===== src/rtl/dmem_lsu_pkg.sv =====
// rtl/dmem_lsu_pkg.sv - shared states, funct3 encodings and access-size decode for the load/store sequencer
package dmem_lsu_pkg;

    typedef enum logic [1:0] {
        IDLE,
        ACCESS,
        WRITE,
        RESP
    } lsu_state_t;

    typedef enum logic [1:0] {
        SZ_BYTE,
        SZ_HALF,
        SZ_WORD
    } acc_size_t;

    localparam logic [2:0] F3_B  = 3'b000;
    localparam logic [2:0] F3_H  = 3'b001;
    localparam logic [2:0] F3_W  = 3'b010;
    localparam logic [2:0] F3_BU = 3'b100;
    localparam logic [2:0] F3_HU = 3'b101;

    // Stores only know B/H/W; any other encoding, load or store, is a word access.
    function automatic acc_size_t access_size(input logic we, input logic [2:0] funct3);
        acc_size_t sz;
        sz = SZ_WORD;
        if (funct3 == F3_B || (!we && funct3 == F3_BU)) begin
            sz = SZ_BYTE;
        end else if (funct3 == F3_H || (!we && funct3 == F3_HU)) begin
            sz = SZ_HALF;
        end
        return sz;
    endfunction

endpackage


===== src/rtl/dmem_lsu_align.sv =====
// rtl/dmem_lsu_align.sv - lane extraction with sign/zero extension for loads and lane merge for sub-word stores
module dmem_lsu_align
    import dmem_lsu_pkg::*;
(
    input  logic [31:0] word,
    input  logic [1:0]  addr_lo,
    input  logic [2:0]  funct3,
    input  logic [31:0] store_data,
    output logic [31:0] load_data,
    output logic [31:0] merge_word
);

    logic [7:0]  byte_sel;
    logic [15:0] half_sel;

    always_comb begin
        byte_sel = word[{addr_lo, 3'b000} +: 8];
        half_sel = word[{addr_lo[1], 4'b0000} +: 16];

        case (funct3)
            F3_B:    load_data = {{24{byte_sel[7]}}, byte_sel};
            F3_BU:   load_data = {24'h000000, byte_sel};
            F3_H:    load_data = {{16{half_sel[15]}}, half_sel};
            F3_HU:   load_data = {16'h0000, half_sel};
            F3_W:    load_data = word;
            default: load_data = word;
        endcase

        merge_word = word;
        case (access_size(1'b1, funct3))
            SZ_BYTE: merge_word[{addr_lo, 3'b000} +: 8]     = store_data[7:0];
            SZ_HALF: merge_word[{addr_lo[1], 4'b0000} +: 16] = store_data[15:0];
            default: merge_word = store_data;
        endcase
    end

endmodule


===== src/rtl/dmem_lsu_ctrl.sv =====
// rtl/dmem_lsu_ctrl.sv - byte/half/word load-store sequencer with RMW sub-word stores
// Optional: define MISALIGN_TRAP_EN to report misaligned accesses instead of forcing alignment.
module dmem_lsu_ctrl
    import dmem_lsu_pkg::*;
#(
    parameter int WIDTH  = 32,
    parameter int ADDR_W = 11
) (
    input  logic             clk_i,
    input  logic             rstn_i,
    input  logic             req_valid_i,
    output logic             req_ready_o,
    input  logic             req_we_i,
    input  logic [2:0]       req_funct3_i,
    input  logic [31:0]      req_addr_i,
    input  logic [WIDTH-1:0] req_wdata_i,
    output logic             rsp_valid_o,
    output logic [WIDTH-1:0] rsp_rdata_o,
    output logic             rsp_misalign_o,
    output logic [31:0]      mem_addr_o,
    output logic [WIDTH-1:0] mem_wdata_o,
    output logic             mem_we_o,
    input  logic [WIDTH-1:0] mem_rdata_i
);

    lsu_state_t          state, next_state;
    logic                we_q;
    logic [2:0]          f3_q;
    logic [ADDR_W+1:0]   addr_q;
    logic [WIDTH-1:0]    wdata_q, merge_q, rdata_q;
    logic                mis_q, rsp_valid_q;
    logic [WIDTH-1:0]    load_data, merge_word;
    logic                accept, misalign_req, store_is_word;
    logic                unused_addr_hi;

    assign accept         = req_valid_i && (state == IDLE);
    assign store_is_word  = (access_size(1'b1, f3_q) == SZ_WORD);
    assign unused_addr_hi = ^req_addr_i[31:ADDR_W+2];

`ifdef MISALIGN_TRAP_EN
    always_comb begin
        case (access_size(req_we_i, req_funct3_i))
            SZ_HALF: misalign_req = req_addr_i[0];
            SZ_WORD: misalign_req = |req_addr_i[1:0];
            default: misalign_req = 1'b0;
        endcase
    end
`else
    assign misalign_req = 1'b0;
`endif

    dmem_lsu_align u_align (
        .word       (mem_rdata_i),
        .addr_lo    (addr_q[1:0]),
        .funct3     (f3_q),
        .store_data (wdata_q),
        .load_data  (load_data),
        .merge_word (merge_word)
    );

    always_ff @(posedge clk_i or negedge rstn_i) begin
        if (!rstn_i) begin
            state <= IDLE;
        end else begin
            state <= next_state;
        end
    end

    always_comb begin
        next_state = state;
        case (state)
            IDLE:    if (req_valid_i) next_state = misalign_req ? RESP : ACCESS;
            ACCESS:  next_state = (we_q && !store_is_word) ? WRITE : RESP;
            WRITE:   next_state = RESP;
            RESP:    next_state = IDLE;
            default: next_state = IDLE;
        endcase
    end

    // Memory strobes depend only on state and latched request, never on req_*.
    always_comb begin
        req_ready_o = (state == IDLE);
        mem_we_o    = 1'b0;
        mem_wdata_o = '0;
        case (state)
            ACCESS: if (we_q && store_is_word) begin
                mem_we_o    = 1'b1;
                mem_wdata_o = wdata_q;
            end
            WRITE: begin
                mem_we_o    = 1'b1;
                mem_wdata_o = merge_q;
            end
            default: ;
        endcase
    end

    assign mem_addr_o     = {{(32-ADDR_W){1'b0}}, addr_q[ADDR_W+1:2]};
    assign rsp_valid_o    = rsp_valid_q;
    assign rsp_rdata_o    = rdata_q;
    assign rsp_misalign_o = mis_q;

    always_ff @(posedge clk_i or negedge rstn_i) begin
        if (!rstn_i) begin
            we_q        <= 1'b0;
            f3_q        <= 3'b000;
            addr_q      <= '0;
            wdata_q     <= '0;
            merge_q     <= '0;
            rdata_q     <= '0;
            mis_q       <= 1'b0;
            rsp_valid_q <= 1'b0;
        end else begin
            // The completion pulse trails RESP by one cycle, freeing IDLE for the next accept.
            rsp_valid_q <= (state == RESP);
            if (accept) begin
                we_q    <= req_we_i;
                f3_q    <= req_funct3_i;
                addr_q  <= req_addr_i[ADDR_W+1:0];
                wdata_q <= req_wdata_i;
                rdata_q <= '0;
                mis_q   <= misalign_req;
            end
            if (state == ACCESS) begin
                if (!we_q) rdata_q <= load_data;
                merge_q <= merge_word;
            end
        end
    end

endmodule


===== config.mk =====
export PLATFORM = ihp-sg13g2
export DESIGN_NAME = dmem_lsu_ctrl
export DESIGN_NICKNAME = d
export VERILOG_FILES = /design/src/rtl/dmem_lsu_pkg.sv /design/src/rtl/dmem_lsu_align.sv /design/src/rtl/dmem_lsu_ctrl.sv
export SDC_FILE = /design/constraint.sdc
export NUM_CORES = 1
export LEC_CHECK = 0
export ABC_AREA = 1
export BUFFER_PORTS_ARGS = -buffer_cell sg13g2_buf_2
export CAP_MARGIN = 20
export CORE_ASPECT_RATIO = 1.25
export CORE_MARGIN = 20
export CORE_UTILIZATION = 54
export CTS_BUF_LIST = sg13g2_buf_16
export CTS_CLUSTER_SIZE = 4
export DETAILED_ROUTE_END_ITERATION = 8
export GPL_ROUTABILITY_DRIVEN = 0
export GPL_TIMING_DRIVEN = 0
export HOLD_SLACK_MARGIN = 0.06
export PLACE_DENSITY_LB_ADDON = 0.15
export SYNTH_ARGS = -nofsm -noshare
export SYNTH_HDL_FRONTEND = slang
export SYNTH_SLANG_ARGS = --single-unit

===== constraint.sdc =====
create_clock -name clk_i -period 1.35 [get_ports clk_i]
set_input_delay 0.0675 -clock clk_i [delete_from_list [all_inputs] [get_ports clk_i]]
set_output_delay 0.0675 -clock clk_i [all_outputs]
set_load 0.01 [all_outputs]

==> flow_summary.yaml, run 1 <==
grt:
  number_of_global_route_vias_before_repair: 7146
  grt_max_degree: 17
  metal2_usage_pct: 37.4
  antenna_violations_before_repair: 0
  total_grt_overflow: 0
  grt_use_total_pct: 14.3
  grt_util_metal3_pct: 20.5
  grt.metal4_usage_pct: 1.23
  grt_pass1_wl_mm: 55.3
  grt_most_used_layer: "Metal2"
yosys:
  average_footprint_of_a_synthesized_cell_sq_um: 14.1
  synth_largest_area_cell: "sg13g2_dfrbpq_1"
  synth_top_area_share_pct: 48.3
  netlist_area_sq_mm: 0.0118
  ys_ff_latch: 116
  synthesis.yosys.warnings: 1
  dominantRegCellSynth: "sg13g2_dfrbpq_1"
  syn-instance-count: 831
  ys_seq_area_share_pct: 48.3
  synth_cell_type_count: 27
  synth.top_cells.by_area: "sg13g2_dfrbpq_1 48%, sg13g2_nand2_1 8.7%, sg13g2_a21oi_1 8.5%"
drt:
  routed-via-count: 7620
  detail_route.vias_per_cell: 6.14
  route.metal3.wl_mm: 15.7
  detail-route-antenna-nets: 0
  dr.pass1.iters: 5
  wirelength_mm: 38.7
  drt_drc_violations_left: 0
  wire_per_inst_um: 31.2
  detail_route.iter0.violations: 640
  metal4_wirelength_mm: 4.14
  wl_metal2_mm: 18.9
sta:
  fmax_ghz: 0.751
  fanout_violations: 1
  finalCriticalPeriod_ns: 1.33
  timing_max_transition_violations_final: 0
  fin_setup_tns_ns: 0
  part_of_the_cycle_the_worst_path_needs_pct: 98.6
  timing.max_slew.rel_slack_pct: 87.2
  rsz0062_at_grt: "true"
  fin_skew_ns: 0.0198
  worst_max_slew_pin_slew_ns: 0.320
  final-setup-viol-count: 0
  report.final.hold_viol_count: 0
setup_path:
  critical_path.startpoint_type: "flop"
  crit_type: "reg -> out"
  crit_arrival_ns: 1.26
  number_of_cell_instances_on_the_worst_register_to_register_path: 9
  capturing_point_of_the_worst_reg2reg_path: "wdata_q[11]$_DFFE_PN0P_"
  crit_path_max_fanout: 8
  timing.rr.start: "state[0]$_DFFE_PN0P_"
  timing.critical_path.required_ns: 1.28
  r2r_setup_slack_ns: 0.04
  cp-end-kind: "primary output"
clock_tree:
  cts-root-buf: "sg13g2_buf_16"
  cts.htree.levels: 5
  worst_skew_pair.late_latency_ns: 0.30
  tritoncts: "built"
  numCtsBuffers: 49
  clockBufferDepth: 3
  cts.clk_slew.worst_paths_ns: 0.02
  cts_num_sinks: 116
floorplanning:
  die_area_sq_mm: 0.0353
  die_y_um: 205
  start_util_pct: 56.3
  nWellTaps: 0
  die_w_um: 172
  core.rowCount: 42
  fp.coreArea_sq_mm: 0.0209
  io_pins: 203
cells_and_area:
  layout-drive-gt1-share_pct: 26.7
  num_antenna_cells: 0
  layout.cells.most_common: "sg13g2_buf_2"
  layout.cells.most_common_list: "187 x sg13g2_buf_2, 136 x sg13g2_nand2_1, 113 x sg13g2_buf_1, 112 x sg13g2_dfrbpq_1, 107 x sg13g2_a21oi_1"
  syn_to_final_growth_pct: 53.3
  nNetsFinal: 1334
  layout_cells_excl_fill: 1241
worst_hold_path:
  hold_path.class: "in -> reg"
  holdPathStages: 3
  sink_of_the_worst_hold_path: "merge_q[28]$_DFFE_PN0P_"
  hold_path_startpoint: "mem_rdata_i[28]"
placed_design:
  place_inst: 1077
  number_of_buffer_cells_added_on_primary_ports: 161
  hpwl_mm: 26.6
status:
  outcome: "finished with violations"
  failed_checks: "max-fanout violations"
run:
  drv_cap: 0
pwr:
  pwr_density_cell_mw_per_mm2: 1210
  static-leakage-power_uw: 0.384
  ir_worst_vdd_mv: 24.4
[synth_stat cells (15+ instances only)]
| library cell | count |
|---|---|
| sg13g2_nand2_1 | 141 |
| sg13g2_dfrbpq_1 | 116 |
| sg13g2_a21oi_1 | 110 |
| sg13g2_nor2_1 | 83 |
| sg13g2_o21ai_1 | 74 |
| sg13g2_inv_1 | 73 |
| sg13g2_buf_1 | 63 |
| sg13g2_nor2b_1 | 28 |
| sg13g2_nand3_1 | 25 |
| sg13g2_nor2b_2 | 20 |
| sg13g2_a21o_1 | 16 |
| sg13g2_nor3_1 | 15 |
[worst max path at each step]
stage                                     start                 endpoint  slack (ns)  cells after the start
after floorplan           addr_q[0]$_DFFE_PN0P_   merge_q[6]$_DFFE_PN0P_        0.35                      9
final                      state[0]$_DFFE_PN0P_           mem_wdata_o[8]        0.02                      7
after global placement                   rstn_i     state[1]$_DFFE_PN0P_       -0.39                      1
after global routing       state[0]$_DFFE_PN0P_          mem_wdata_o[19]       -0.11                      8
after CTS                   f3_q[1]$_DFFE_PN0P_           mem_wdata_o[8]      -0.004                      9
after detailed placement   state[0]$_DFFE_PN0P_  wdata_q[14]$_DFFE_PN0P_       -0.34                      9
[through the flow]
step           hold WS (ns)  setup slack (ns)  utilization [%]  power [uW]  cell area, sq um
3_3_place_gp          0.244            -0.386             64.0       13300             13400
6_report             0.0935            0.0192             86.3       21900             18000
2_1_floorplan         0.165             0.350                -       11100             11900
4_1_cts              0.0604          -0.00381             83.9       21200             17500
3_5_place_dp          0.245            -0.344             66.3       13700             13800
5_1_grt              0.0710            -0.113             86.3       22800             18000
[what timing repair did]
item / CTS / global route
hold buffers: 69 / 5
hold endpoints to repair: 72 / 5
endpoints found under the setup margin: 125 / 118
pin swaps: 7 / 13
setup buffers: 12 / 22
resized for setup: 49 / 59
[registers in the layout, indices dropped and copies added, names as in the netlist]
register	cells
merge_q	32
rsp_rdata_o	32
wdata_q	32
addr_q	13
f3_q	3
state	2
rsp_valid_o	1
we_q	1
[final cells by class]
class | count | area, sq um
Tie cell | 22 | 160
Buffer | 77 | 724
Fill cell | 668 | 2850
Multi-Input combinational cell | 558 | 5020
Timing Repair Buffer | 332 | 3710
Sequential cell | 116 | 5690
Clock inverter | 12 | 65.3
Clock buffer | 49 | 2220
Inverter | 75 | 441
[cell families (layout without fill, tap and decap cells)]
logic type,after synthesis,count (layout),synth area share [%]
buffers and inverters,156,545,9.31
AND/OR/NAND/NOR,332,332,23.1
flip-flops,116,116,48.3
AO/OA/AOI/OAI,213,213,17.2
multiplexers,13,13,2.01
other,1,22,0.0617
[where the power goes]
part / switching (uW) / total, uW / internal, uW
sequential: 638 / 7550 / 6920
clock: 1730 / 7000 / 5270
combinational: 4090 / 7340 / 3250
total: 6460 / 21900 / 15400
[worst max-delay path, cell delays in order, from the launching register on]
cell and delay [ns]:
sg13g2_dfrbpq_2 0.20, sg13g2_buf_1 0.09, sg13g2_nor2_2 0.17, sg13g2_buf_2 0.14, sg13g2_buf_4 0.11, sg13g2_nand2_1 0.08, sg13g2_o21ai_1 0.07, sg13g2_buf_2 0.13
[metal layers]
metal,up-vias,part of all wire (%)
Metal1,3567,-
Metal2,3533,49
Metal3,514,40
Metal4,6,11
Metal5,-,0.065
Power figures use the tool's default switching activity.
==> run 2, diff against run 1 <==
--- a/config.mk
+++ b/config.mk
@@ -11,7 +11,6 @@
 export CORE_ASPECT_RATIO = 1.25
 export CORE_MARGIN = 20
 export CORE_UTILIZATION = 54
-export CTS_BUF_LIST = sg13g2_buf_16
 export CTS_CLUSTER_SIZE = 4
 export DETAILED_ROUTE_END_ITERATION = 8
 export GPL_ROUTABILITY_DRIVEN = 0
==> run 2 against run 1 <==
The flow finishes with violations (max-fanout violations, negative setup slack). Cell count is 1.2% higher. Clock skew is 0.0056 ns lower. Total power is 8.1% lower. Core utilization is 1.9 points lower. Register-to-register slack hardly changed. Count of clock-buffer cells in the layout stayed put. Die area stayed put. Via count is 0.33% higher. Critical path type unchanged. Critical endpoint is now mem_wdata_o[11]. Largest power group is now combinational cells.
==> flow_summary.yaml, run 2 (synthesized netlist as in run 1, its figures left out) <==
floorplanning:
  nWellTaps: 0
  die_y_um: 205
  start_util_pct: 56.3
  core.rowCount: 42
  die_area_sq_mm: 0.0353
  die_w_um: 172
  io_pins: 203
  fp.coreArea_sq_mm: 0.0209
worst_hold_path:
  hold_path.class: "in -> async"
sta:
  fmax_ghz: 0.710
  fanout_violations: 1
  worst_max_slew_pin_slew_ns: 0.317
  final-setup-viol-count: 16
  finalCriticalPeriod_ns: 1.41
  part_of_the_cycle_the_worst_path_needs_pct: 104
  timing_max_transition_violations_final: 0
  timing.max_slew.rel_slack_pct: 87.4
  worst_slack_ns: -0.0588
  report.final.hold_viol_count: 0
  rsz0062_at_grt: "true"
  fin_skew_ns: 0.0142
setup_path:
  timing.critical_path.from: "state[0]$_DFFE_PN0P_"
  timing.critical_path.required_ns: 1.28
  endpoint: "mem_wdata_o[11]"
  r2r_setup_slack_ns: 0.04
  crit_arrival_ns: 1.34
  crit_path_max_fanout: 6
  crit_type: "reg -> out"
  number_of_cell_instances_on_the_worst_register_to_register_path: 14
  critical_path.startpoint_type: "flop"
  cp-end-kind: "primary output"
  capturing_point_of_the_worst_reg2reg_path: "rsp_rdata_o[18]$_DFF_PN0_"
  timing.rr.start: "addr_q[1]$_DFFE_PN0P_"
run:
  drv_cap: 0
grt:
  number_of_global_route_vias_before_repair: 7312
  grt_pass1_wl_mm: 56.2
  antenna_violations_before_repair: 0
  grt_max_degree: 17
  grt_use_total_pct: 14.6
  total_grt_overflow: 0
placed_design:
  detailedPlace.worstSlack_ns: -0.344
  hpwl_mm: 26.6
  place_inst: 1077
  number_of_buffer_cells_added_on_primary_ports: 161
pwr:
  p_comb_share_pct: 37.8
  static-leakage-power_uw: 0.383
  pwr-share-clk_pct: 24.7
  power.sequential.fraction_pct: 37.5
  pwr_density_cell_mw_per_mm2: 1140
  sw_frac_of_total_pct: 31.0
  ir_worst_vdd_mv: 16.1
  internal-power_uw: 13900
  design_power_total_uw: 20100
  switching_power_uw: 6240
clock_tree:
  cts-root-buf: "sg13g2_buf_8"
  tritoncts: "built"
  numCtsBuffers: 49
  cts.htree.levels: 5
  cts_num_sinks: 116
  clockBufferDepth: 3
  worst_skew_pair.late_latency_ns: 0.37
  cts.clk_slew.worst_paths_ns: 0.02
status:
  outcome: "finished with violations"
  failed_checks: "max-fanout violations, negative setup slack"
cells_and_area:
  layout.cells.most_common_list: "193 x sg13g2_buf_2, 135 x sg13g2_nand2_1, 114 x sg13g2_buf_1, 113 x sg13g2_dfrbpq_1, 106 x sg13g2_a21oi_1"
  layout-drive-gt1-share_pct: 27.0
  syn_to_final_growth_pct: 50.0
  layout_cells_excl_fill: 1256
  layout.cells.most_common: "sg13g2_buf_2"
  num_antenna_cells: 0
  nNetsFinal: 1349
drt:
  routed-via-count: 7645
  wire_per_inst_um: 30.9
  detail_route.vias_per_cell: 6.09
  detail_route.iter0.violations: 542
  wirelength_mm: 38.8
  drt_drc_violations_left: 0
  dr.pass1.iters: 5
  detail-route-antenna-nets: 0
[run 2: how the worst min path moves through the flow]
stage                                from                       end
after detailed placement  req_wdata_i[11]   wdata_q[11]$_DFFE_PN0P_
final                              rstn_i  rsp_rdata_o[6]$_DFF_PN0_
after global routing               rstn_i          we_q$_DFFE_PN0P_
after floorplan                    rstn_i     addr_q[0]$_DFFE_PN0P_
after global placement    req_wdata_i[24]   wdata_q[24]$_DFFE_PN0P_
after CTS                          rstn_i  rsp_rdata_o[6]$_DFF_PN0_
[run 2: layout make-up]
class	count	area [sq um]
Clock inverter	12	65.3
Tie cell	22	160
Multi-Input combinational cell	558	5030
Fill cell	752	3240
Sequential cell	116	5690
Buffer	78	740
Clock buffer	49	1500
Timing Repair Buffer	346	4010
Inverter	75	445
[run 2: power groups by stage]
stage          Clock (uW)  Combinational, uW  Sequential [uW]
6_report             4970               7600             7540
5_1_grt              5160               8220             7640
4_1_cts              4930               6990             7480
3_5_place_dp            0               6180             7480
3_3_place_gp            0               5790             7470
2_1_floorplan           0               3670             7400
[run 2: through the flow]
step | cell area [sq um] | utilization, % | setup TNS [ns] | hold WS (ns)
floorplan | 11900 | - | 0 | 0.165
global placement | 13400 | 64.0 | -41.02 | 0.244
detailed placement | 13800 | 66.3 | -15.76 | 0.245
CTS | 17300 | 82.8 | -0.532 | 0.0661
global route | 17600 | 84.5 | -3.77 | 0.0722
finish | 17600 | 84.5 | -0.382 | 0.0774
[run 2: metal layers]
metal | GRT usage [%] | wire [um] | vias up
Metal1 | - | - | 3601
Metal2 | 37.8 | 19100 | 3559
Metal4 | 1.52 | 3870 | 2
Metal3 | 21.0 | 15800 | 483
Metal5 | 0 | 1 | -
[run 2: critical path, stage by stage (launching register included)]
cell	delay, ns
sg13g2_dfrbpq_2	0.21
sg13g2_nand2_1	0.07
sg13g2_inv_2	0.04
sg13g2_nand3_1	0.10
sg13g2_buf_8	0.13
sg13g2_buf_16	0.08
sg13g2_buf_1	0.07
sg13g2_buf_8	0.08
sg13g2_o21ai_1	0.08
sg13g2_buf_2	0.10
[run 2: repair_timing]
action	CTS	global route
setup endpoints to repair	122	127
endpoints found under the hold margin	103	0
resized for setup	61	56
pin swaps	10	13
hold buffers	82	0
setup buffers	27	14
==> run 3, diff against run 2 <==
--- a/config.mk
+++ b/config.mk
@@ -8,7 +8,7 @@
 export ABC_AREA = 1
 export BUFFER_PORTS_ARGS = -buffer_cell sg13g2_buf_2
 export CAP_MARGIN = 20
-export CORE_ASPECT_RATIO = 1.25
+export CORE_ASPECT_RATIO = 1.75
 export CORE_MARGIN = 20
 export CORE_UTILIZATION = 54
 export CTS_CLUSTER_SIZE = 4
==> run 3 against run 2 <==
Critical path depth did not move. Worst hold slack improved by 0.014 ns. First-iteration DRC count rose by 25%. Non-clock buffer count fell by 10. Largest power group unchanged. Flip-flop and latch count did not move. Clock skew fell by 0.0058 ns. Via count increased by 0.75%. Core utilization shrank 0.95 points. Sequential share of layout area grew 0.096 points. The flow still finishes with violations (max-fanout violations, negative setup slack).
==> flow_summary.yaml, run 3 (synthesized netlist as in run 1, its figures left out) <==
clock_tree:
  tritoncts: "built"
  clockBufferDepth: 3
  numCtsBuffers: 49
  cts_num_sinks: 116
  cts.clk_slew.worst_paths_ns: 0.02
  cts.htree.levels: 5
  worst_skew_pair.late_latency_ns: 0.37
  cts-root-buf: "sg13g2_buf_8"
sta:
  part_of_the_cycle_the_worst_path_needs_pct: 108
  worst_slack_ns: -0.106
  fin_skew_ns: 0.00845
  fin_setup_tns_ns: -2.06
  fanout_violations: 1
  final-setup-viol-count: 54
  timing.hold.ws_ns: 0.0918
  timing.max_slew.rel_slack_pct: 86.8
  worst_max_slew_pin_slew_ns: 0.331
  rsz0062_at_grt: "true"
  fmax_ghz: 0.687
  report.final.hold_viol_count: 0
  timing_max_transition_violations_final: 0
  finalCriticalPeriod_ns: 1.46
setup_path:
  timing.critical_path.required_ns: 1.28
  timing.rr.start: "state[0]$_DFFE_PN0P_"
  crit_type: "reg -> out"
  crit_path_max_fanout: 8
  cp-end-kind: "primary output"
  r2r_setup_slack_ns: -0.06
  critical_path.startpoint_type: "flop"
  number_of_cell_instances_on_the_worst_register_to_register_path: 9
  crit_arrival_ns: 1.39
  capturing_point_of_the_worst_reg2reg_path: "wdata_q[24]$_DFFE_PN0P_"
run:
  drv_cap: 0
drt:
  wirelength_mm: 39.7
  detail_route.iter0.violations: 679
  detail-route-antenna-nets: 0
  wire_per_inst_um: 31.8
  detail_route.vias_per_cell: 6.18
  routed-via-count: 7702
  drt_drc_violations_left: 0
  dr.pass1.iters: 5
status:
  failed_checks: "max-fanout violations, negative setup slack"
  outcome: "finished with violations"
cells_and_area:
  layout-drive-gt1-share_pct: 26.5
  layout.filler_cells: 788
  layout.cells.most_common_list: "185 x sg13g2_buf_2, 135 x sg13g2_nand2_1, 116 x sg13g2_buf_1, 114 x sg13g2_dfrbpq_1, 108 x sg13g2_a21oi_1"
  layout.cells.most_common: "sg13g2_buf_2"
  nNetsFinal: 1339
  num_antenna_cells: 0
  syn_to_final_growth_pct: 49.5
floorplanning:
  die_area_sq_mm: 0.0356
  core.rowCount: 50
  start_util_pct: 55.9
  die_y_um: 235
  io_pins: 203
  fp.coreArea_sq_mm: 0.0210
  die_w_um: 152
  nWellTaps: 0
grt:
  grt_pass1_wl_mm: 57.4
  antenna_violations_before_repair: 0
  grt_use_total_pct: 14.8
  grt_max_degree: 17
  total_grt_overflow: 0
  number_of_global_route_vias_before_repair: 7453
placed_design:
  hpwl_mm: 27.3
  detailedPlace.worstSlack_ns: -0.469
  number_of_buffer_cells_added_on_primary_ports: 161
pwr:
  ir_worst_vdd_mv: 22.9
  pwr_density_cell_mw_per_mm2: 1140
  static-leakage-power_uw: 0.390
worst_hold_path:
  hold_path.class: "in -> async"
[run 3: where the power goes]
| part | switching, uW | internal [uW] |
|---|---|---|
| clock network | 1460 | 3530 |
| registers | 619 | 6900 |
| logic | 4210 | 3370 |
[run 3: critical path, stage by stage (launching register included)]
cell and delay (ns):
sg13g2_dfrbpq_1 0.19, sg13g2_buf_8 0.08, sg13g2_inv_8 0.02, sg13g2_nand2_2 0.04
sg13g2_nand3_1 0.13, sg13g2_buf_8 0.14, sg13g2_buf_16 0.09, sg13g2_buf_16 0.07
sg13g2_o21ai_1 0.12, sg13g2_buf_2 0.13
[run 3: worst max path at each step]
| stage | start | to | slack (ns) |
|---|---|---|---|
| global route | f3_q[1]$_DFFE_PN0P_ | mem_wdata_o[17] | -0.18 |
| finish | f3_q[1]$_DFFE_PN0P_ | mem_wdata_o[17] | -0.11 |
| floorplan | addr_q[0]$_DFFE_PN0P_ | merge_q[6]$_DFFE_PN0P_ | 0.35 |
| CTS | f3_q[1]$_DFFE_PN0P_ | mem_wdata_o[24] | -0.08 |
| detailed placement | state[0]$_DFFE_PN0P_ | wdata_q[29]$_DFFE_PN0P_ | -0.47 |
| global placement | rstn_i | rsp_rdata_o[20]$_DFF_PN0_ | -0.40 |
[run 3: final cells by class]
cell class	instances	area, sq um	area share, %
buffer	78	769	4.38
clock buffer	49	1500	8.56
clock inverter	12	65.3	0.372
inverter	75	443	2.52
multi-input combinational	558	5070	28.8
sequential	116	5690	32.3
tie	22	160	0.908
timing repair buffer	336	3890	22.1
[run 3: timing repair]
item	4_1_cts	5_1_grt
pin swaps	11	16
setup buffers	19	12
endpoints found under the hold margin	108	0
resized for setup	65	34
hold buffers	82	0
cloned	0	0
setup endpoints to repair	122	102
[run 3: through the flow]
step | total power, uW | instance area, sq um | util (%) | std cells
2_1_floorplan | 11100 | 11900 | - | 852
3_3_place_gp | 13300 | 13400 | 63.5 | 1013
3_5_place_dp | 13700 | 13800 | 65.7 | 1075
4_1_cts | 19500 | 17300 | 82.3 | 1236
5_1_grt | 21000 | 17600 | 83.5 | 1246
6_report | 20100 | 17600 | 83.5 | 1246
[run 3: routing by layer]
layer	vias to the layer above	global-route usage [%]	routed length, um
Metal5	-	0	90
Metal4	16	3.71	5900
Metal3	589	19.0	14900
Metal2	3530	40.0	18700
Metal1	3567	-	-
